This run uses the ASAP7 PDK with modified .lib files. The gates' delay, capacitance and power values were changed, so the results differ from those of the original ASAP7. The other PDK files (.lef, .gds, wire RC) are unchanged.

File: src/rtl/un_striping_n.sv
// ---------------------------------------------------------------------------
// un_striping_n
//   Lane un-striper for the PHY receive path. LANES lanes of WIDTH bits each
//   feed a per-lane deskew FIFO of DEPTH entries; the FIFOs are drained
//   round-robin, one word per cycle, into a single word stream.
//
//   ALIGN = 1 : the selector waits on an empty lane, so the output order is
//               strictly lane 0,1,..,LANES-1,0,.. regardless of lane skew.
//   ALIGN = 0 : the selector advances every cycle (legacy toggle behaviour).
//
// Ports
//   clk_2f     : only clock, rising edge
//   reset      : synchronous, active-high
//   lane_data  : lane i word in bits [i*WIDTH +: WIDTH]
//   lane_valid : bit i qualifies lane i's word this cycle
//   clear_err  : clears the sticky overflow flags on the next edge
//   data_out   : un-striped word, zero when valid_out = 0
//   valid_out  : data_out holds a word
//   sel_out    : lane that sourced the current data_out
//   overflow   : sticky per-lane drop flags
// ---------------------------------------------------------------------------
module un_striping_n #(
  parameter  int WIDTH = 32,
  parameter  int LANES = 2,
  parameter  int DEPTH = 4,
  parameter  int ALIGN = 1,
  localparam int SW    = (LANES > 1) ? $clog2(LANES) : 1
) (
  input  logic                   clk_2f,
  input  logic                   reset,
  input  logic [LANES*WIDTH-1:0] lane_data,
  input  logic [LANES-1:0]       lane_valid,
  input  logic                   clear_err,
  output logic [WIDTH-1:0]       data_out,
  output logic                   valid_out,
  output logic [SW-1:0]          sel_out,
  output logic [LANES-1:0]       overflow
);

  localparam int PW = (DEPTH > 1) ? $clog2(DEPTH) : 1;
  localparam int CW = $clog2(DEPTH + 1);

  logic [WIDTH-1:0] mem   [LANES][DEPTH];
  logic [PW-1:0]    wptr  [LANES];
  logic [PW-1:0]    rptr  [LANES];
  logic [CW-1:0]    count [LANES];
  logic [SW-1:0]    sel;

  logic [LANES-1:0] pop;
  logic [LANES-1:0] push_ok;
  logic [LANES-1:0] drop;
  logic             head_avail;
  logic [WIDTH-1:0] head_word;

  // A full FIFO still accepts a push when the same lane is popped on this
  // edge; the pop frees the slot the push fills.
  always_comb begin
    pop        = '0;
    push_ok    = '0;
    drop       = '0;
    head_avail = (count[sel] != '0);
    head_word  = mem[sel][rptr[sel]];
    for (int unsigned i = 0; i < LANES; i++) begin
      pop[i]     = head_avail && (sel == SW'(i));
      push_ok[i] = lane_valid[i] && ((count[i] < CW'(DEPTH)) || pop[i]);
      drop[i]    = lane_valid[i] && !push_ok[i];
    end
  end

  // Storage is not reset; counts and pointers alone define what is valid.
  always_ff @(posedge clk_2f) begin
    for (int unsigned i = 0; i < LANES; i++) begin
      if (push_ok[i]) begin
        mem[i][wptr[i]] <= lane_data[i*WIDTH +: WIDTH];
      end
    end
  end

  always_ff @(posedge clk_2f) begin
    if (reset) begin
      for (int unsigned i = 0; i < LANES; i++) begin
        count[i] <= '0;
        wptr[i]  <= '0;
        rptr[i]  <= '0;
      end
      sel       <= '0;
      data_out  <= '0;
      valid_out <= 1'b0;
      sel_out   <= '0;
      overflow  <= '0;
    end else begin
      for (int unsigned i = 0; i < LANES; i++) begin
        if (push_ok[i]) wptr[i] <= wptr[i] + PW'(1);
        if (pop[i])     rptr[i] <= rptr[i] + PW'(1);
        count[i] <= count[i] + CW'(push_ok[i]) - CW'(pop[i]);
        // A drop on the same edge as clear_err leaves the flag set.
        overflow[i] <= drop[i] | (overflow[i] & ~clear_err);
      end

      if (head_avail) begin
        data_out  <= head_word;
        valid_out <= 1'b1;
        sel_out   <= sel;
        sel       <= sel + SW'(1);
      end else begin
        data_out  <= '0;
        valid_out <= 1'b0;
        if (ALIGN == 0) sel <= sel + SW'(1);
      end
    end
  end

endmodule

File: config.mk
export PLATFORM = asap7
export DESIGN_NAME = un_striping_n
export DESIGN_NICKNAME = d
export VERILOG_FILES = /design/src/rtl/un_striping_n.sv
export SDC_FILE = /design/constraint.sdc
export NUM_CORES = 1
export LEC_CHECK = 0
export ABC_AREA = 1
export BUFFER_PORTS_ARGS = -buffer_cell BUFx4_ASAP7_75t_R
export CORE_ASPECT_RATIO = 1.4
export CORE_MARGIN = 1
export CORE_UTILIZATION = 61
export CORNER = TC
export CTS_CLUSTER_SIZE = 40
export DETAILED_ROUTE_END_ITERATION = 7
export HOLD_SLACK_MARGIN = 6.0
export PLACE_DENSITY = 0.82
export REMOVE_ABC_BUFFERS = 1
export SYNTH_ARGS = -nofsm -noshare
export SYNTH_HDL_FRONTEND = slang
export SYNTH_SLANG_ARGS = --single-unit
export TC_NLDM_LIB_FILES = /design/modified/asap7sc7p5t_AO_RVT_TT_nldm_211120.lib /design/modified/asap7sc7p5t_INVBUF_RVT_TT_nldm_220122.lib /design/modified/asap7sc7p5t_OA_RVT_TT_nldm_211120.lib /design/modified/asap7sc7p5t_SIMPLE_RVT_TT_nldm_211120.lib /design/modified/asap7sc7p5t_SEQ_RVT_TT_nldm_220123.lib
File: constraint.sdc
# times in ps, capacitances in fF
create_clock -name clk_2f -period 480 [get_ports clk_2f]
set_input_delay 96 -clock clk_2f [delete_from_list [all_inputs] [get_ports clk_2f]]
set_output_delay 96 -clock clk_2f [all_outputs]
set_load 2 [all_outputs]
File: asap7_excerpts/config.mk
# Excerpt of asap7/config.mk
# A value set with ?= is a default, which the design's own settings replace.
export DONT_USE_CELLS          = *x1p*_ASAP7* *xp*_ASAP7*
export DONT_USE_CELLS          += SDF* ICG*
export PLACE_DENSITY ?= 0.60
export MIN_ROUTING_LAYER       ?= M2
export MIN_CLK_ROUTING_LAYER   ?= M4
export MAX_ROUTING_LAYER       ?= M7
File: asap7_excerpts/tech.lef
# Excerpt of asap7/lef/asap7_tech_1x_201209.lef
LAYER M1
  TYPE ROUTING ;
  DIRECTION VERTICAL ;
  PITCH 0.036 ;
  WIDTH 0.018 ;
END M1
LAYER M2
  TYPE ROUTING ;
  DIRECTION HORIZONTAL ;
  WIDTH 0.018 ;
  PITCH 0.045 0.036 ;
END M2
LAYER M3
  TYPE ROUTING ;
  DIRECTION VERTICAL ;
  PITCH 0.036 ;
  WIDTH 0.018 ;
END M3
LAYER M4
  TYPE ROUTING ;
  DIRECTION HORIZONTAL ;
  PITCH 0.048 ;
  WIDTH 0.024 ;
END M4
LAYER M5
  TYPE ROUTING ;
  DIRECTION VERTICAL ;
  PITCH 0.048 ;
  WIDTH 0.024 ;
END M5
LAYER M6
  TYPE ROUTING ;
  DIRECTION HORIZONTAL ;
  PITCH 0.064 ;
  WIDTH 0.032 ;
END M6
LAYER M7
  TYPE ROUTING ;
  DIRECTION VERTICAL ;
  PITCH 0.064 ;
  WIDTH 0.032 ;
  TYPE ROUTING ;
  DIRECTION VERTICAL ;
END M7
# Excerpt of asap7/lef/asap7sc7p5t_28_R_1x_220121a.lef
SITE asap7sc7p5t
  CLASS CORE ;
  SIZE 0.054 BY 0.270 ;
END asap7sc7p5t
File: asap7_excerpts/setRC.tcl
# Excerpt of asap7/setRC.tcl
# Resistance in kohm and capacitance in fF, per um of wire. Final timing uses extracted values instead.
set_layer_rc -layer M2 -resistance 4.62311E-02 -capacitance 1.84542E-01
set_layer_rc -layer M3 -resistance 3.63251E-02 -capacitance 1.53955E-01
set_layer_rc -layer M4 -resistance 2.03083E-02 -capacitance 1.89434E-01
set_layer_rc -layer M5 -resistance 1.93005E-02 -capacitance 1.71593E-01
set_layer_rc -layer M6 -resistance 1.18619E-02 -capacitance 1.76146E-01
set_layer_rc -layer M7 -resistance 1.25311E-02 -capacitance 1.47030E-01
set_wire_rc -signal -resistance 3.23151E-02 -capacitance 1.73323E-01
set_wire_rc -clock -resistance 5.13971E-02 -capacitance 1.44549E-01
File: asap7_excerpts/modified/cells.lib
/* Modified .lib (not the original ASAP7 values) */
/* An excerpt, not the whole library; the values are the modified ones that the flow read. It holds,
   for a selection of cell families, the type with the most instances after synthesis of the first
   run. It also covers part of the worst setup path after synthesis of the first run. Some of that
   path's arcs have their delay table, with only the index points near the path's slews and loads.
   Of an arc's conditions, only those that set its delay on the path are kept. The other tables are
   samples, cut to their first index points. Units and nominal conditions, the same in each file,
   are given once. Everything else is left out. */
/* /design/modified/asap7sc7p5t_AO_RVT_TT_nldm_211120.lib (modified) */
library (asap7sc7p5t_AO_RVT_TT_nldm_211120) {
  delay_model : table_lookup;
  capacitive_load_unit (1,ff);
  leakage_power_unit : "1pW";
  time_unit : "1ps";
  voltage_unit : "1V";
  input_threshold_pct_fall : 50;
  input_threshold_pct_rise : 50;
  nom_voltage : 0.7;
  output_threshold_pct_fall : 50;
  output_threshold_pct_rise : 50;
  slew_lower_threshold_pct_fall : 10;
  slew_lower_threshold_pct_rise : 10;
  slew_upper_threshold_pct_fall : 90;
  slew_upper_threshold_pct_rise : 90;
  lu_table_template (delay_template_7x7_x1) {
    variable_1 : input_net_transition;
    variable_2 : total_output_net_capacitance;
  }
  power_lut_template (power_template_7x7_x1) {
    variable_1 : input_transition_time;
    variable_2 : total_output_net_capacitance;
  }
  cell (AOI21x1_ASAP7_75t_R) {
    area : 0.11664;
    leakage_power () {
      value : 112.994;
    }
    pin (Y) {
      direction : output;
      function : "(!A1 * !B) + (!A2 * !B)";
      max_capacitance : 23.04;
      timing () {
        related_pin : "A2";
        timing_sense : negative_unate;
        timing_type : combinational;
        cell_fall (delay_template_7x7_x1) {
          index_1 ("40, 80, 160");
          index_2 ("0.36, 0.72, 1.44");
          values ( \
            "11.8935, 13.4644, 16.276", \
            "15.1729, 17.237, 20.9426", \
            "19.0651, 21.9039, 26.969" \
          );
        }
      }
      internal_power () {
        related_pin : "B";
        when : "(!A1 * !A2)";
        rise_power (power_template_7x7_x1) {
          index_1 ("5, 10");
          index_2 ("0.36, 0.72, 1.44");
          values ( \
            "0.223218, 0.226692, 0.23093", \
            "0.218163, 0.222482, 0.226391" \
          );
        }
      }
    }
    pin (A1) {
      direction : input;
      capacitance : 0.945642;
    }
    pin (A2) {
      direction : input;
      capacitance : 0.818796;
    }
    pin (B) {
      direction : input;
      capacitance : 0.964215;
    }
  }
}
/* /design/modified/asap7sc7p5t_INVBUF_RVT_TT_nldm_220122.lib (modified) */
library (asap7sc7p5t_INVBUF_RVT_TT_nldm_211120) {
  lu_table_template (delay_template_7x7_x1) {
    variable_1 : input_net_transition;
    variable_2 : total_output_net_capacitance;
  }
  power_lut_template (power_template_7x7_x1) {
    variable_1 : input_transition_time;
    variable_2 : total_output_net_capacitance;
  }
  cell (BUFx2_ASAP7_75t_R) {
    area : 0.0729;
    leakage_power () {
      value : 70.9415;
    }
    pin (Y) {
      direction : output;
      function : "A";
      max_capacitance : 92.16;
      timing () {
        related_pin : "A";
        timing_sense : positive_unate;
        timing_type : combinational;
        cell_rise (delay_template_7x7_x1) {
          index_1 ("20, 40, 80");
          index_2 ("5.76, 11.52");
          values ( \
            "40.9956, 55.9519", \
            "48.2598, 63.28", \
            "57.9995, 73.1004" \
          );
        }
      }
    }
    pin (A) {
      direction : input;
      capacitance : 0.438109;
    }
  }
  cell (INVx1_ASAP7_75t_R) {
    area : 0.04374;
    leakage_power () {
      value : 22.5099;
    }
    pin (Y) {
      direction : output;
      function : "!A";
      max_capacitance : 46.08;
      internal_power () {
        related_pin : "A";
        rise_power (power_template_7x7_x1) {
          index_1 ("5, 10");
          index_2 ("0.72, 1.44, 2.88");
          values ( \
            "0.128871, 0.132242, 0.13452", \
            "0.123211, 0.126392, 0.127366" \
          );
        }
      }
    }
    pin (A) {
      direction : input;
      capacitance : 0.607529;
    }
  }
  cell (INVx2_ASAP7_75t_R) {
    area : 0.05832;
    pin (Y) {
      direction : output;
      function : "!A";
      max_capacitance : 92.16;
      timing () {
        related_pin : "A";
        timing_sense : negative_unate;
        timing_type : combinational;
        cell_rise (delay_template_7x7_x1) {
          index_1 ("40, 80");
          index_2 ("1.44, 2.88, 5.76");
          values ( \
            "26.9127, 36.3511, 50.3383", \
            "36.2451, 49.3091, 68.9615" \
          );
        }
      }
    }
    pin (A) {
      direction : input;
      capacitance : 1.16895;
    }
  }
}
/* /design/modified/asap7sc7p5t_OA_RVT_TT_nldm_211120.lib (modified) */
library (asap7sc7p5t_OA_RVT_TT_nldm_211120) {
  lu_table_template (delay_template_7x7_x1) {
    variable_1 : input_net_transition;
    variable_2 : total_output_net_capacitance;
  }
  cell (OA21x2_ASAP7_75t_R) {
    area : 0.10206;
    leakage_power () {
      value : 115.584;
    }
    pin (Y) {
      direction : output;
      function : "(A1 * B) + (A2 * B)";
      max_capacitance : 92.16;
      timing () {
        related_pin : "A1";
        timing_sense : positive_unate;
        timing_type : combinational;
        cell_rise (delay_template_7x7_x1) {
          index_1 ("40, 80");
          index_2 ("1.44, 2.88, 5.76");
          values ( \
            "49.6447, 55.4872, 65.551", \
            "61.765, 67.7646, 77.9332" \
          );
        }
      }
    }
    pin (A1) {
      direction : input;
      capacitance : 0.582418;
    }
    pin (A2) {
      direction : input;
      capacitance : 0.614136;
    }
    pin (B) {
      direction : input;
      capacitance : 0.601287;
    }
  }
}
/* /design/modified/asap7sc7p5t_SIMPLE_RVT_TT_nldm_211120.lib (modified) */
library (asap7sc7p5t_SIMPLE_RVT_TT_nldm_211120) {
  lu_table_template (delay_template_7x7_x1) {
    variable_1 : input_net_transition;
    variable_2 : total_output_net_capacitance;
  }
  cell (AND2x2_ASAP7_75t_R) {
    area : 0.08748;
    leakage_power () {
      value : 137.803;
    }
    pin (Y) {
      direction : output;
      function : "(A * B)";
      max_capacitance : 92.16;
      timing () {
        related_pin : "A";
        timing_sense : positive_unate;
        timing_type : combinational;
        cell_rise (delay_template_7x7_x1) {
          index_1 ("5, 10");
          index_2 ("1.44, 2.88, 5.76");
          values ( \
            "20.7989, 24.6342, 31.2977", \
            "22.0954, 25.9191, 32.6082" \
          );
        }
      }
    }
    pin (A) {
      direction : input;
      capacitance : 0.43016;
    }
    pin (B) {
      direction : input;
      capacitance : 0.468427;
    }
  }
  cell (FAx1_ASAP7_75t_R) {
    area : 0.20412;
    leakage_power () {
      value : 171.873;
    }
    pin (CON) {
      direction : output;
      function : "(!A * !B) + (!A * !CI) + (!B * !CI)";
      max_capacitance : 46.08;
      timing () {
        related_pin : "CI";
        timing_sense : negative_unate;
        timing_type : combinational;
        when : "(!A * B)";
        cell_rise (delay_template_7x7_x1) {
          index_1 ("20, 40");
          index_2 ("0.72, 1.44, 2.88");
          values ( \
            "35.79, 44.9233, 62.6164", \
            "45.6982, 55.155, 72.8565" \
          );
        }
      }
    }
    pin (SN) {
      direction : output;
      function : "(A * B * !CI) + (A * !B * CI) + (!A * B * CI) + (!A * !B * !CI)";
      max_capacitance : 46.08;
    }
    pin (A) {
      direction : input;
      capacitance : 1.77215;
    }
    pin (B) {
      direction : input;
      capacitance : 1.93681;
    }
    pin (CI) {
      direction : input;
      capacitance : 1.44963;
    }
  }
  cell (NAND2x1_ASAP7_75t_R) {
    area : 0.08748;
    leakage_power () {
      value : 51.0919;
    }
    pin (Y) {
      direction : output;
      function : "(!A) + (!B)";
      max_capacitance : 46.08;
      timing () {
        related_pin : "A";
        timing_sense : negative_unate;
        timing_type : combinational;
        cell_rise (delay_template_7x7_x1) {
          index_1 ("5, 10, 20");
          index_2 ("0.72, 1.44, 2.88");
          values ( \
            "14.5279, 18.6778, 26.7719", \
            "16.9295, 21.2156, 29.2827", \
            "22.051, 26.2563, 34.4233" \
          );
        }
      }
    }
    pin (A) {
      direction : input;
      capacitance : 1.15851;
    }
    pin (B) {
      direction : input;
      capacitance : 1.15869;
    }
  }
  cell (NOR2x1_ASAP7_75t_R) {
    area : 0.08748;
    leakage_power () {
      value : 36.9283;
    }
    pin (Y) {
      direction : output;
      function : "(!A * !B)";
      max_capacitance : 46.08;
      timing () {
        related_pin : "B";
        timing_sense : negative_unate;
        timing_type : combinational;
        cell_fall (delay_template_7x7_x1) {
          index_1 ("40, 80");
          index_2 ("0.72, 1.44");
          values ( \
            "16.3478, 20.9446", \
            "21.6016, 27.7777" \
          );
        }
      }
    }
    pin (A) {
      direction : input;
      capacitance : 0.771047;
    }
    pin (B) {
      direction : input;
      capacitance : 0.783229;
    }
  }
  cell (XOR2x2_ASAP7_75t_R) {
    area : 0.16038;
    leakage_power () {
      value : 138.791;
    }
    pin (Y) {
      direction : output;
      function : "(A * !B) + (!A * B)";
      max_capacitance : 92.16;
      timing () {
        related_pin : "A";
        timing_sense : positive_unate;
        timing_type : combinational;
        when : "!B";
        cell_rise (delay_template_7x7_x1) {
          index_1 ("5, 10, 20");
          index_2 ("1.44, 2.88");
          values ( \
            "22.6214, 26.4579", \
            "23.806, 27.6399", \
            "26.0026, 29.8185" \
          );
        }
      }
    }
    pin (A) {
      direction : input;
      capacitance : 0.874795;
    }
    pin (B) {
      direction : input;
      capacitance : 0.923429;
    }
  }
}
/* /design/modified/asap7sc7p5t_SEQ_RVT_TT_nldm_220123.lib (modified) */
library (asap7sc7p5t_SEQ_RVT_TT_nldm_220123) {
  lu_table_template (delay_template_7x7) {
    variable_1 : input_net_transition;
    variable_2 : total_output_net_capacitance;
  }
  power_lut_template (passive_power_template_7x1) {
    variable_1 : input_transition_time;
  }
  cell (DFFHQNx1_ASAP7_75t_R) {
    area : 0.2916;
    leakage_power () {
      value : 149.329;
    }
    pin (QN) {
      direction : output;
      function : "IQN";
      max_capacitance : 46.08;
      timing () {
        related_pin : "CLK";
        timing_sense : non_unate;
        timing_type : rising_edge;
        cell_fall (delay_template_7x7) {
          index_1 ("5, 10");
          index_2 ("1.44, 2.88, 5.76");
          values ( \
            "51.6417, 60.1238, 72.7986", \
            "53.4138, 61.8968, 74.572" \
          );
        }
      }
    }
    pin (CLK) {
      direction : input;
      capacitance : 0.465241;
      internal_power () {
        when : "(!D * !QN)";
        fall_power (passive_power_template_7x1) {
          index_1 ("5, 10, 20");
          values ( \
            "0.757465, 0.752935, 0.745148" \
          );
        }
      }
    }
    pin (D) {
      direction : input;
      capacitance : 0.547646;
    }
    ff (IQN,IQNN) {
      clocked_on : "CLK";
      next_state : "!D";
    }
  }
}
(results with the modified .lib)
# Yosys cells after proc, flatten, opt, wreduce, memory -nomap -nowiden
# Memory sizes are Yosys's and may differ from the RTL's. A register that Yosys moved wholly into a read port is not among the register bits.
# Index checks and enable logic that the tools add are counted.
# classes
order_cmp	7
reduce_logical	14
n_bitwise	16
mux	37
n_addsub	9
# ops
op	count
2-to-1 mux 128 bit	2
demux 32 bit (select 2 bit)	2
2-to-1 mux 32 bit	4
binary-select mux 32 bit (select 2 bit)	1
2-to-1 mux 1 bit	22
>= comparator 3 bit, second input constant	3
NOT 2 -> 3 bit	3
adder 2 x 1 -> 2 bit, second input constant	4
logical AND 1 bit	8
2-to-1 mux 2 bit	4
bitwise OR 1 bit	8
adder 3 x 1 -> 3 bit	2
less-than comparator 3 x 1 -> 1 bit, second input constant	2
less-than comparator 3 bit, second input constant	2
2-to-1 mux 3 bit	2
subtractor 3 x 1 -> 3 bit	2
NOT 1 bit	3
nonzero test 3 bit	1
AND 1 bit	2
zero test 1 bit	2
logical OR 1 bit	2
OR reduction 2 bit	1
adder 1 bit, second input constant	1
# word_totals
in_bits	69
register_bits	37
out_inout_bits	36
mem_bits_rw	270
memories	4
# mem_list
memory	depth	word_bits	rd	rd_clocked_by_memory_dff	write_ports	line_no	text
mem	2	128	1	1	2	43	logic [WIDTH-1:0] mem [LANES][DEPTH];
count	2	3	3	1	2	46	logic [CW-1:0] count [LANES];
rptr	2	2	3	1	2	45	logic [PW-1:0] rptr [LANES];
wptr	2	2	2	0	2	44	logic [PW-1:0] wptr [LANES];

# Depth between registers and ports, before layout
# Gate-level depths: netlist of the first run.
# logic_depth
word_depth	8
depth_mapped	10
ltp_nobuf	10

# Worst setup path before layout of the first run
# No wires, ideal clock.
# synth_timing
kind	register to register
from	mem count[1][0] in the netlist's numbering
to	mem count[1][2] in the netlist's numbering
t_required_ps	458.5
n_path_buf	1
arrival_ps	346.4
path_slack_ps	112.1
setup_ps	21.5
stages_incl_launch_ff	10
path_cell_list	DFFHQNx1 -> INVx2 -> NOR2x1 -> AOI22x1 -> BUFx2 -> AOI21x1 -> NOR2x1 -> NOR2x1 -> FAx1 -> OA21x2
# synth_lines
item	line_no
start, declared	46

# Cells and area after synthesis of the first run, for the excerpt's cell types
# synth_cell_usage
cell_type	count	area_um2
AOI21x1	600	69.984
INVx1	374	16.359
DFFHQNx1	308	89.813
BUFx2	100	7.290
NOR2x1	86	7.523
OA21x2	66	6.736
NAND2x1	65	5.686
AND2x2	17	1.487
XOR2x2	4	0.642
INVx2	4	0.233
FAx1	2	0.408
types not in the excerpt (9)	216	20.616
total	1842	226.777

# Worst setup path after synthesis of the first run, arc by arc
# No wires, ideal clock.
# synth_launch
kind	register to register
launch_clk_at_ps	0.0
# synth_arcs
cell_type	pins	edges	in_slew_ps	fanout	load_cap_fF	cell_delay_ps
DFFHQNx1	CLK to QN	rise to fall	0.0	4	4.03	63.4
INVx2	A to Y	fall to rise	43.1	3	2.65	35.8
NOR2x1	B to Y	rise to fall	40.9	1	0.90	17.6
AOI22x1	A1 to Y	fall to rise	17.7	4	3.23	25.1
BUFx2	A to Y	rise to rise	37.4	10	6.59	49.5
AOI21x1	A2 to Y	rise to fall	42.7	1	0.77	13.9
NOR2x1	A to Y	fall to rise	19.2	1	0.74	14.3
NOR2x1	A to Y	rise to fall	17.5	2	2.46	20.3
FAx1	CI to CON	fall to rise	27.3	2	1.51	49.5
OA21x2	A1 to Y	rise to rise	76.1	1	0.55	56.9
# synth_path_end
arrival_ps	346.4
t_required_ps	458.5
path_slack_ps	112.1

(results with the modified .lib)
==> flow_metrics.env, run 1 <==
export IMPL_ys_seq_area_frac=0.396
export IMPL_drtIter0Drc=230
export IMPL_p_per_area_mw_per_mm2=19000
export IMPL_p_int_mw=3.01
export IMPL_yosysTopAreaCell="DFFHQNx1"
export IMPL_placed_cell_area_sq_um=234
export IMPL_die_h_um=24.8
export IMPL_fin_nets=1925
export IMPL_seq_power_share=0.447
export IMPL_initial_core_util=0.615
export IMPL_synth_warnings=1
export IMPL_arrival_ps=539
export IMPL_via_per_inst=7.39
export IMPL_finalInstanceArea_sq_um=242
export IMPL_r2r_end="data_out[1]$_SDFF_PP0_"
export IMPL_cp_required_ps=580
export IMPL_drive_gt1_frac=0.136
export IMPL_swShare=0.344
export IMPL_crit_fanout=94
export IMPL_p_comb_frac=0.429
export IMPL_worstMarginPinSlew_ps=370
export IMPL_synth_area_sq_um=227
export IMPL_grt_pass1_vias=13900
export IMPL_boundaryPins=105
export IMPL_gr_usage_all_layers=0.119
export IMPL_fin_crit_sh=0.916
export IMPL_rrSetupSlack_ps=41
export IMPL_clock_latency_ps=113
export IMPL_ctsHtreeMaxLevel=1
export IMPL_cts_setup_buffers=0
export IMPL_hold_depth=2
export IMPL_vdd_drop_max_v=0.00977
export IMPL_clock_power_share=0.124
export IMPL_ys_types=20
export IMPL_ys_flop_type="DFFHQNx1"
export IMPL_max_freq_ghz=2.28
export IMPL_violations="slew limit"
export IMPL_p_sw_mw=1.58
export IMPL_synthTopCellsByCount="AOI21x1, INVx1, DFFHQNx1"
export IMPL_dp_hpwl_um=2610
export IMPL_cts_buffer_depth=3
export IMPL_drt_pass1_iterations=3
export IMPL_setup_viol=0
export IMPL_maxCapViolCount=0
export IMPL_grt_pass1_wl_um=7040
export IMPL_dr_wl_m3_um=2380
export IMPL_place_congestion=0.545
export IMPL_diodes=0
export IMPL_layout_min_cycle_time_ps=439
export IMPL_core_sq_um=369
export IMPL_synth_area_leaders="DFFHQNx1, AOI21x1, INVx1"
export IMPL_io_buffer_count=104
export IMPL_root_buffer="BUFx8"
export IMPL_area_delta_synth_final_pct=6.53
export IMPL_die_w_um=18.3
export IMPL_drcViolationCount=0
export IMPL_vias=15000
export IMPL_cts_resized=0
export IMPL_postSynthCellCount=1842
export IMPL_yosysMostFrequentCell="AOI21x1"
export IMPL_hold_viol=0
export IMPL_cts_hold_fix_buffers=0
export IMPL_wl_per_cell_um=2.19
export IMPL_path_class="reg2reg"
export IMPL_hold_path_startpoint="reset"
export IMPL_async_reset_ff_frac=0
export IMPL_leakagePower_nw=124
export IMPL_ys_ff_latch=308
export IMPL_skew_ps=10.9
export IMPL_rsz0062_at_grt="false"
export IMPL_numCtsBuffers=19
export IMPL_hold_path_class="in2reg"
export IMPL_wl_m4_um=460
export IMPL_r2r_cells=5
export IMPL_max_slew_margin_rel=-0.155
export IMPL_end_kind="flip-flop"
export IMPL_grt_overflow_total=0
export IMPL_final_max_slew_viol_count=55
export IMPL_cp_start_kind="flip-flop"
export IMPL_die_area_sq_um=454
export IMPL_ant_nets=0
export IMPL_grt_max_degree=95
export IMPL_avgSynthCellArea_sq_um=0.123
export IMPL_holdWs_ps=26.1
export IMPL_cts_clk_slew_worst_paths_ps=22
export IMPL_cts_tree="built"
export IMPL_synthDominantCellAreaShare=0.396
export IMPL_clkSinkCount=308
export IMPL_row_count=84
export IMPL_routed_wl_um=4460
export IMPL_status="finished with violations"
export IMPL_drt_m2_wl_um=1530
## per-layer routing
layer,global-route usage,vias to the layer above,share of wire
M3,0.268,809,0.53
M5,0.0195,0,0.021
M4,0.0182,79,0.10
M7,0,-,0
M1,-,5882,-
M2,0.264,8229,0.34
M6,0,0,0
## worst max-delay path by stage
stage	from	end	slack (ps)	cells after the start
2_1_floorplan	flip-flop	data_out[10]$_SDFF_PP0_	-1396	6
3_3_place_gp	lane_valid[1]	count[1][2]$_SDFF_PP0_	75	7
3_5_place_dp	count[1][0]$_SDFF_PP0_	count[1][1]$_SDFF_PP0_	57	9
4_1_cts	count[1][0]$_SDFF_PP0_	count[1][1]$_SDFF_PP0_	50	9
5_1_grt	count[1][0]$_SDFF_PP0_	count[1][1]$_SDFF_PP0_	28	9
6_report	flip-flop	data_out[1]$_SDFF_PP0_	41	5
## power by group through the flow
stage	clock network [mW]	logic, mW	registers (mW)
2_1_floorplan	0	1.60	2.16
5_1_grt	0.591	2.07	2.07
4_1_cts	0.570	1.96	2.05
3_5_place_dp	0	1.95	2.10
3_3_place_gp	0	1.92	2.10
6_report	0.568	1.96	2.05
## state kept, by name, summed over array words and instances (netlist names), named ones only
| signal | flops |
|---|---|
| mem | 256 |
| wptr | 4 |
| count | 6 |
| data_out | 32 |
| overflow | 2 |
| rptr | 4 |
| sel_out | 1 |
| sel | 1 |
| valid_out | 1 |
## placed cells by master (no fill, tap or decap)
cell type / netlist / final
INVx2: 4 / 4
DFFHQNx1: 308 / 307
INVx4: 0 / 1
INVx1: 374 / 374
BUFx6f: 0 / 15
BUFx4: 0 / 107
OAI21x1: 26 / 26
AOI21x1: 600 / 600
OA21x2: 66 / 66
AND3x1: 4 / 4
NOR2x2: 2 / 2
BUFx8: 0 / 3
AND2x2: 17 / 17
BUFx16f: 0 / 16
XOR2x2: 4 / 4
BUFx3: 34 / 15
NOR2x1: 86 / 86
INVx3: 0 / 1
CKINVDCx12: 0 / 1
NOR3x1: 8 / 8
FAx1: 2 / 2
NAND2x1: 65 / 65
AO21x1: 135 / 135
AOI22x1: 1 / 1
AO22x1: 2 / 2
DFFHQNx3: 0 / 1
## cell families after synthesis
kind of cell / after synthesis / share of synthesized area
flops: 308 / 0.396
fa+ha+maj: 2 / 0.00180
compound gates: 830 / 0.406
buf+inv: 516 / 0.120
simple gates: 182 / 0.0733
xor+xnor: 4 / 0.00283
## critical path, cell delays in order (launching register included)
cell	delay (ps)
DFFHQNx3	92
BUFx6f	54
NAND2x1	88
OA21x2	54
AO21x1	24
AOI21x1	11
## stage by stage
step                setup slack (ps)  setup TNS [ps]   util  std cells  power (mW)
floorplan                      -1396         -354525      -       1704        3.76
global placement                75.5               0  0.636       2001        4.01
detailed placement              57.0               0  0.636       2001        4.05
CTS                             50.1               0  0.655       2031        4.58
global route                    27.7               0  0.655       2031        4.73
finish                          40.5               0  0.655       2031        4.58
## cell type report
cell class | instances | area (sq um)
fillers | 1975 | 127
multi-input cells | 1018 | 110
flip-flops and latches | 308 | 89.8
inverters | 378 | 16.6
repair buffers | 129 | 13.4
clock buffers | 27 | 6.69
well taps | 168 | 4.90
clock inverters | 3 | 0.525
No activity file was read; power rests on OpenSTA's default activity.
==> inputs of run 2 (changes only) <==
--- a/config.mk
+++ b/config.mk
@@ -14,7 +14,7 @@
 export CTS_CLUSTER_SIZE = 40
 export DETAILED_ROUTE_END_ITERATION = 7
 export HOLD_SLACK_MARGIN = 6.0
-export PLACE_DENSITY = 0.82
+export PLACE_DENSITY = 0.81
 export REMOVE_ABC_BUFFERS = 1
 export SYNTH_ARGS = -nofsm -noshare
 export SYNTH_HDL_FRONTEND = slang
(results with the modified .lib)
==> flow_metrics.env, run 2 (synthesis results as in run 1) <==
export IMPL_cts_setup_buffers=0
export IMPL_seq_power_share=0.446
export IMPL_hold_path_startpoint="reset"
export IMPL_largest_register_ffs=256
export IMPL_path_class="reg2reg"
export IMPL_ant_nets=0
export IMPL_cts_clk_slew_worst_paths_ps=22
export IMPL_fin_crit_sh=0.905
export IMPL_maxCapViolCount=0
export IMPL_p_comb_frac=0.424
export IMPL_arrival_ps=538
export IMPL_vdd_drop_max_v=0.00811
export IMPL_grt_pass1_vias=14000
export IMPL_hold_path_class="in2reg"
export IMPL_cp_required_ps=583
export IMPL_p_sw_mw=1.58
export IMPL_die_area_sq_um=454
export IMPL_swShare=0.344
export IMPL_r2r_end="count[1][1]$_SDFF_PP0_"
export IMPL_clock_power_share=0.130
export IMPL_routed_wl_um=4480
export IMPL_root_buffer="BUFx8"
export IMPL_die_h_um=24.8
export IMPL_initial_core_util=0.615
export IMPL_clkSinkCount=308
export IMPL_via_per_inst=7.36
export IMPL_setup_slack_ps=45.8
export IMPL_status="finished, final reports clean"
export IMPL_boundaryPins=105
export IMPL_fillers=1942
export IMPL_max_slew_margin_rel=0.280
export IMPL_setup_viol=0
export IMPL_row_count=84
export IMPL_finalSetupTns_ps=0
export IMPL_cts_resized=0
export IMPL_crit_fanout=15
export IMPL_end_kind="flip-flop"
export IMPL_rrSetupSlack_ps=46
export IMPL_drtIter0Drc=221
export IMPL_p_per_area_mw_per_mm2=19000
export IMPL_ctsHtreeMaxLevel=1
export IMPL_regArea_sq_um=89.8
export IMPL_hold_depth=2
export IMPL_gr_usage_all_layers=0.119
export IMPL_core_sq_um=369
export IMPL_fin_nets=1931
export IMPL_layout_min_cycle_time_ps=434
export IMPL_r2r_cells=8
export IMPL_post_place_ws_ps=57.3
export IMPL_dp_hpwl_um=2670
export IMPL_drive_gt1_frac=0.140
export IMPL_wl_per_cell_um=2.20
export IMPL_layoutNonFillerInstCount=2040
export IMPL_cts_tree="built"
export IMPL_layout_commonest_cell="AOI21x1"
export IMPL_worstMarginPinSlew_ps=230
export IMPL_cts_hold_fix_buffers=0
export IMPL_vias=15000
export IMPL_leakagePower_nw=124
export IMPL_diodes=0
export IMPL_die_w_um=18.3
export IMPL_place_inst=2007
export IMPL_drcViolationCount=0
export IMPL_drt_pass1_iterations=4
export IMPL_grt_overflow_total=0
export IMPL_area_delta_synth_final_pct=6.96
export IMPL_rsz0062_at_grt="false"
export IMPL_max_freq_ghz=2.30
export IMPL_mostFrequentLayoutCells="AOI21x1, INVx1, DFFHQNx1, AO21x1, BUFx4"
export IMPL_final_max_slew_viol_count=0
export IMPL_skew_ps=11.2
export IMPL_grt_max_degree=87
export IMPL_p_int_mw=3.02
export IMPL_clock_latency_ps=116
export IMPL_place_congestion=0.538
export IMPL_cp_start_kind="flip-flop"
export IMPL_grt_pass1_wl_um=7040
export IMPL_io_buffer_count=104
export IMPL_multi_input_area_sq_um=110
export IMPL_cts_buffer_depth=3
export IMPL_hold_viol=0
export IMPL_numCtsBuffers=19
## run 2: cell types whose count changed in the layout (fill, tap and decap cells not counted)
cell          previous run  this run
BUFx3                   15        23
BUFx6f                  15        11
BUFx16f                 16        18
INVx2                    4         6
BUFx4                  107       108
CKINVDCx12               1         0
CKINVDCx5p33             0         1
INVx4                    1         0
INVx8                    0         1
## run 2: layout make-up
cell class / instances / area share
flip-flops and latches: 308 / 0.370
inverters: 378 / 0.0685
clock inverters: 5 / 0.00264
well taps: 168 / 0.0202
clock buffers: 28 / 0.0295
repair buffers: 135 / 0.0569
multi-input cells: 1018 / 0.452
## run 2: stage by stage
step	area, sq um	total power [mW]	utilization	hold slack [ps]
4_1_cts	243	4.60	0.658	19.9
3_3_place_gp	235	4.01	0.637	53.1
5_1_grt	243	4.75	0.658	20.3
3_5_place_dp	235	4.04	0.637	55.5
2_1_floorplan	216	3.76	-	51.3
6_report	243	4.60	0.658	22.5
## run 2: power groups by stage
| stage | clock [mW] | sequential (mW) | combinational [mW] |
|---|---|---|---|
| 2_1_floorplan | 0 | 2.16 | 1.60 |
| 3_3_place_gp | 0 | 2.10 | 1.91 |
| 3_5_place_dp | 0 | 2.10 | 1.94 |
| 4_1_cts | 0.597 | 2.05 | 1.95 |
| 5_1_grt | 0.617 | 2.07 | 2.06 |
| 6_report | 0.596 | 2.05 | 1.95 |
## run 2: worst max-delay path by stage
stage	start	end	slack, ps	cells past startpoint
after floorplan	flip-flop	data_out[10]$_SDFF_PP0_	-1396	6
after global placement	flip-flop	count[1][2]$_SDFF_PP0_	62	9
after detailed placement	flip-flop	count[1][2]$_SDFF_PP0_	57	9
after CTS	flip-flop	count[1][1]$_SDFF_PP0_	46	8
after global routing	flip-flop	count[1][1]$_SDFF_PP0_	24	8
final	flip-flop	count[1][1]$_SDFF_PP0_	46	8
## run 2: layer usage
layer | vias to the layer above | global-route usage | routed length [um] | part of all wire
M5 | 0 | 0.0205 | 93 | 0.021
M4 | 94 | 0.0210 | 492 | 0.11
M3 | 820 | 0.264 | 2350 | 0.52
M2 | 8199 | 0.268 | 1550 | 0.34
M6 | 0 | 0 | 0 | 0
M1 | 5897 | - | - | -
M7 | - | 0 | 0 | 0
## run 2: worst max-delay path: stages, from the launching register on
cell and delay, ps:
DFFHQNx3 101, AND2x2 37, AOI22x1 37, AOI21x1 22, NOR2x2 35, INVx1 41
NOR2x1 30, FAx1 91, NOR2x1 24
==> inputs of run 3 (changes only) <==
--- a/config.mk
+++ b/config.mk
@@ -9,12 +9,12 @@
 export BUFFER_PORTS_ARGS = -buffer_cell BUFx4_ASAP7_75t_R
 export CORE_ASPECT_RATIO = 1.4
 export CORE_MARGIN = 1
-export CORE_UTILIZATION = 61
+export CORE_UTILIZATION = 55
 export CORNER = TC
 export CTS_CLUSTER_SIZE = 40
 export DETAILED_ROUTE_END_ITERATION = 7
 export HOLD_SLACK_MARGIN = 6.0
-export PLACE_DENSITY = 0.81
+export PLACE_DENSITY = 0.74
 export REMOVE_ABC_BUFFERS = 1
 export SYNTH_ARGS = -nofsm -noshare
 export SYNTH_HDL_FRONTEND = slang
(results with the modified .lib)
==> flow_metrics.env, run 3 (synthesis results as in run 1) <==
export IMPL_status="finished, final reports clean"
export IMPL_fin_nets=1939
export IMPL_cp_start_kind="flip-flop"
export IMPL_row_count=88
export IMPL_die_w_um=19.2
export IMPL_cts_hold_fix_buffers=0
export IMPL_arrival_ps=497
export IMPL_layout_min_cycle_time_ps=399
export IMPL_post_place_ws_ps=88.3
export IMPL_die_h_um=26.0
export IMPL_ctsHtreeMaxLevel=1
export IMPL_path_class="reg2reg"
export IMPL_worstMarginPinSlew_ps=271
export IMPL_clock_latency_ps=112
export IMPL_rsz0062_at_grt="false"
export IMPL_wl_per_cell_um=2.23
export IMPL_layout_commonest_cell="AOI21x1"
export IMPL_maxCapViolCount=0
export IMPL_fillers=2188
export IMPL_cp_startpoint="count[1][0]$_SDFF_PP0_"
export IMPL_core_sq_um=407
export IMPL_vias=15000
export IMPL_initial_core_util=0.558
export IMPL_via_per_inst=7.33
export IMPL_cts_clk_slew_worst_paths_ps=20
export IMPL_r2r_start="count[1][0]$_SDFF_PP0_"
export IMPL_clkSinkCount=308
export IMPL_max_slew_margin_rel=0.152
export IMPL_fin_crit_sh=0.831
export IMPL_dp_hpwl_um=2860
export IMPL_crit_end="mem[1][9]$_DFFE_PP_"
export IMPL_area_delta_synth_final_pct=7.08
export IMPL_hold_viol=0
export IMPL_post_route_util=0.597
export IMPL_rrSetupSlack_ps=81
export IMPL_mostFrequentLayoutCells="AOI21x1, INVx1, DFFHQNx1, AO21x1, BUFx4"
export IMPL_p_per_area_mw_per_mm2=18800
export IMPL_drcViolationCount=0
export IMPL_gr_usage_all_layers=0.113
export IMPL_slowest_stage="DFFHQNx1"
export IMPL_place_congestion=0.541
export IMPL_setup_viol=0
export IMPL_regArea_sq_um=89.8
export IMPL_final_max_slew_viol_count=0
export IMPL_placed_cell_area_sq_um=236
export IMPL_end_kind="flip-flop"
export IMPL_drt_pass1_iterations=4
export IMPL_power_mw=4.57
export IMPL_layoutNonFillerInstCount=2052
export IMPL_r2r_end="mem[1][9]$_DFFE_PP_"
export IMPL_cts_tree="built"
export IMPL_routed_wl_um=4570
export IMPL_ant_nets=0
export IMPL_numCtsBuffers=19
export IMPL_crit_fanout=21
export IMPL_root_buffer="BUFx8"
export IMPL_diodes=0
export IMPL_setup_slack_ps=81.1
export IMPL_grt_pass1_vias=13800
export IMPL_leakagePower_nw=125
export IMPL_cts_buffer_depth=3
export IMPL_place_inst=2023
export IMPL_path_cells="INVx2 > NOR2x1 > AOI22x1 > AOI21x1 > NOR2x2 > BUFx3 > AND2x2 > BUFx3 > AOI21x1"
export IMPL_hold_path_class="in2reg"
export IMPL_max_freq_ghz=2.51
export IMPL_drtIter0Drc=216
export IMPL_cts_resized=0
export IMPL_grt_pass1_wl_um=7190
export IMPL_io_buffer_count=104
export IMPL_multi_input_area_sq_um=110
export IMPL_r2r_cells=9
export IMPL_finalInstanceArea_sq_um=243
export IMPL_cts_setup_buffers=0
export IMPL_largest_register_ffs=256
export IMPL_grt_overflow_total=0
export IMPL_boundaryPins=105
export IMPL_cp_required_ps=578
export IMPL_grt_max_degree=93
export IMPL_worst_path_largest_cell_delay_ps=72
export IMPL_skew_ps=8.91
export IMPL_vdd_drop_max_v=0.00644
export IMPL_drive_gt1_frac=0.142
export IMPL_die_area_sq_um=499
-- run 3: changes by cell type in the layout (fill, tap and decap cells not counted) --
cell	before	now
BUFx4	108	112
BUFx6f	11	16
CKINVDCx5p33	1	0
BUFx16f	18	16
INVx8	1	0
BUFx3	23	25
INVx2	6	3
-- run 3: area by class of cell --
cell class | count | area share
clock buffer | 29 | 0.0279
inverter | 378 | 0.0684
tap | 176 | 0.0211
sequential | 308 | 0.370
multi-input combinational | 1018 | 0.452
timing repair buffer | 143 | 0.0611
-- run 3: metrics by stage --
stage          hold WS (ps)  TNS (ps)
2_1_floorplan          51.3   -354525
3_3_place_gp           54.4         0
3_5_place_dp           54.7         0
4_1_cts                22.7         0
5_1_grt                21.9         0
6_report               27.2         0
-- run 3: critical path, delay by kind of cell (launching register included) --
family | cells | cell delay (ps)
and+or+nand+nor | 3 | 80
AOI/OAI and AO/OA | 3 | 58
buffers and inverters | 3 | 161
DFF | 1 | 72
-- run 3: worst min path at each step --
stage | from | endpoint | slack (ps) | depth (start not counted)
after global routing | reset | flip-flop | 22 | 2
after global placement | sel_out$_SDFFE_PP0P_ | sel_out$_SDFFE_PP0P_ | 54 | 1
after detailed placement | sel_out$_SDFFE_PP0P_ | sel_out$_SDFFE_PP0P_ | 55 | 1
after CTS | reset | flip-flop | 23 | 2
final | reset | flip-flop | 27 | 2
after floorplan | sel_out$_SDFFE_PP0P_ | sel_out$_SDFFE_PP0P_ | 51 | 1
-- run 3: routing by layer --
layer / share of wire / vias up / track usage / routed length (um)
M7: 0 / - / 0 / 0
M6: 0 / 0 / 0 / 0
M5: 0.020 / 0 / 0.0183 / 93
M4: 0.094 / 87 / 0.0158 / 431
M3: 0.51 / 789 / 0.245 / 2350
M2: 0.37 / 8257 / 0.264 / 1700
M1: - / 5909 / - / -
-- run 3: power breakdown --
group | switching (mW) | total, mW | leakage [nW] | internal [mW]
logic | 1.16 | 1.96 | 73.9 | 0.803
registers | 0.163 | 2.05 | 45.7 | 1.89
clock network | 0.246 | 0.556 | 5.34 | 0.309
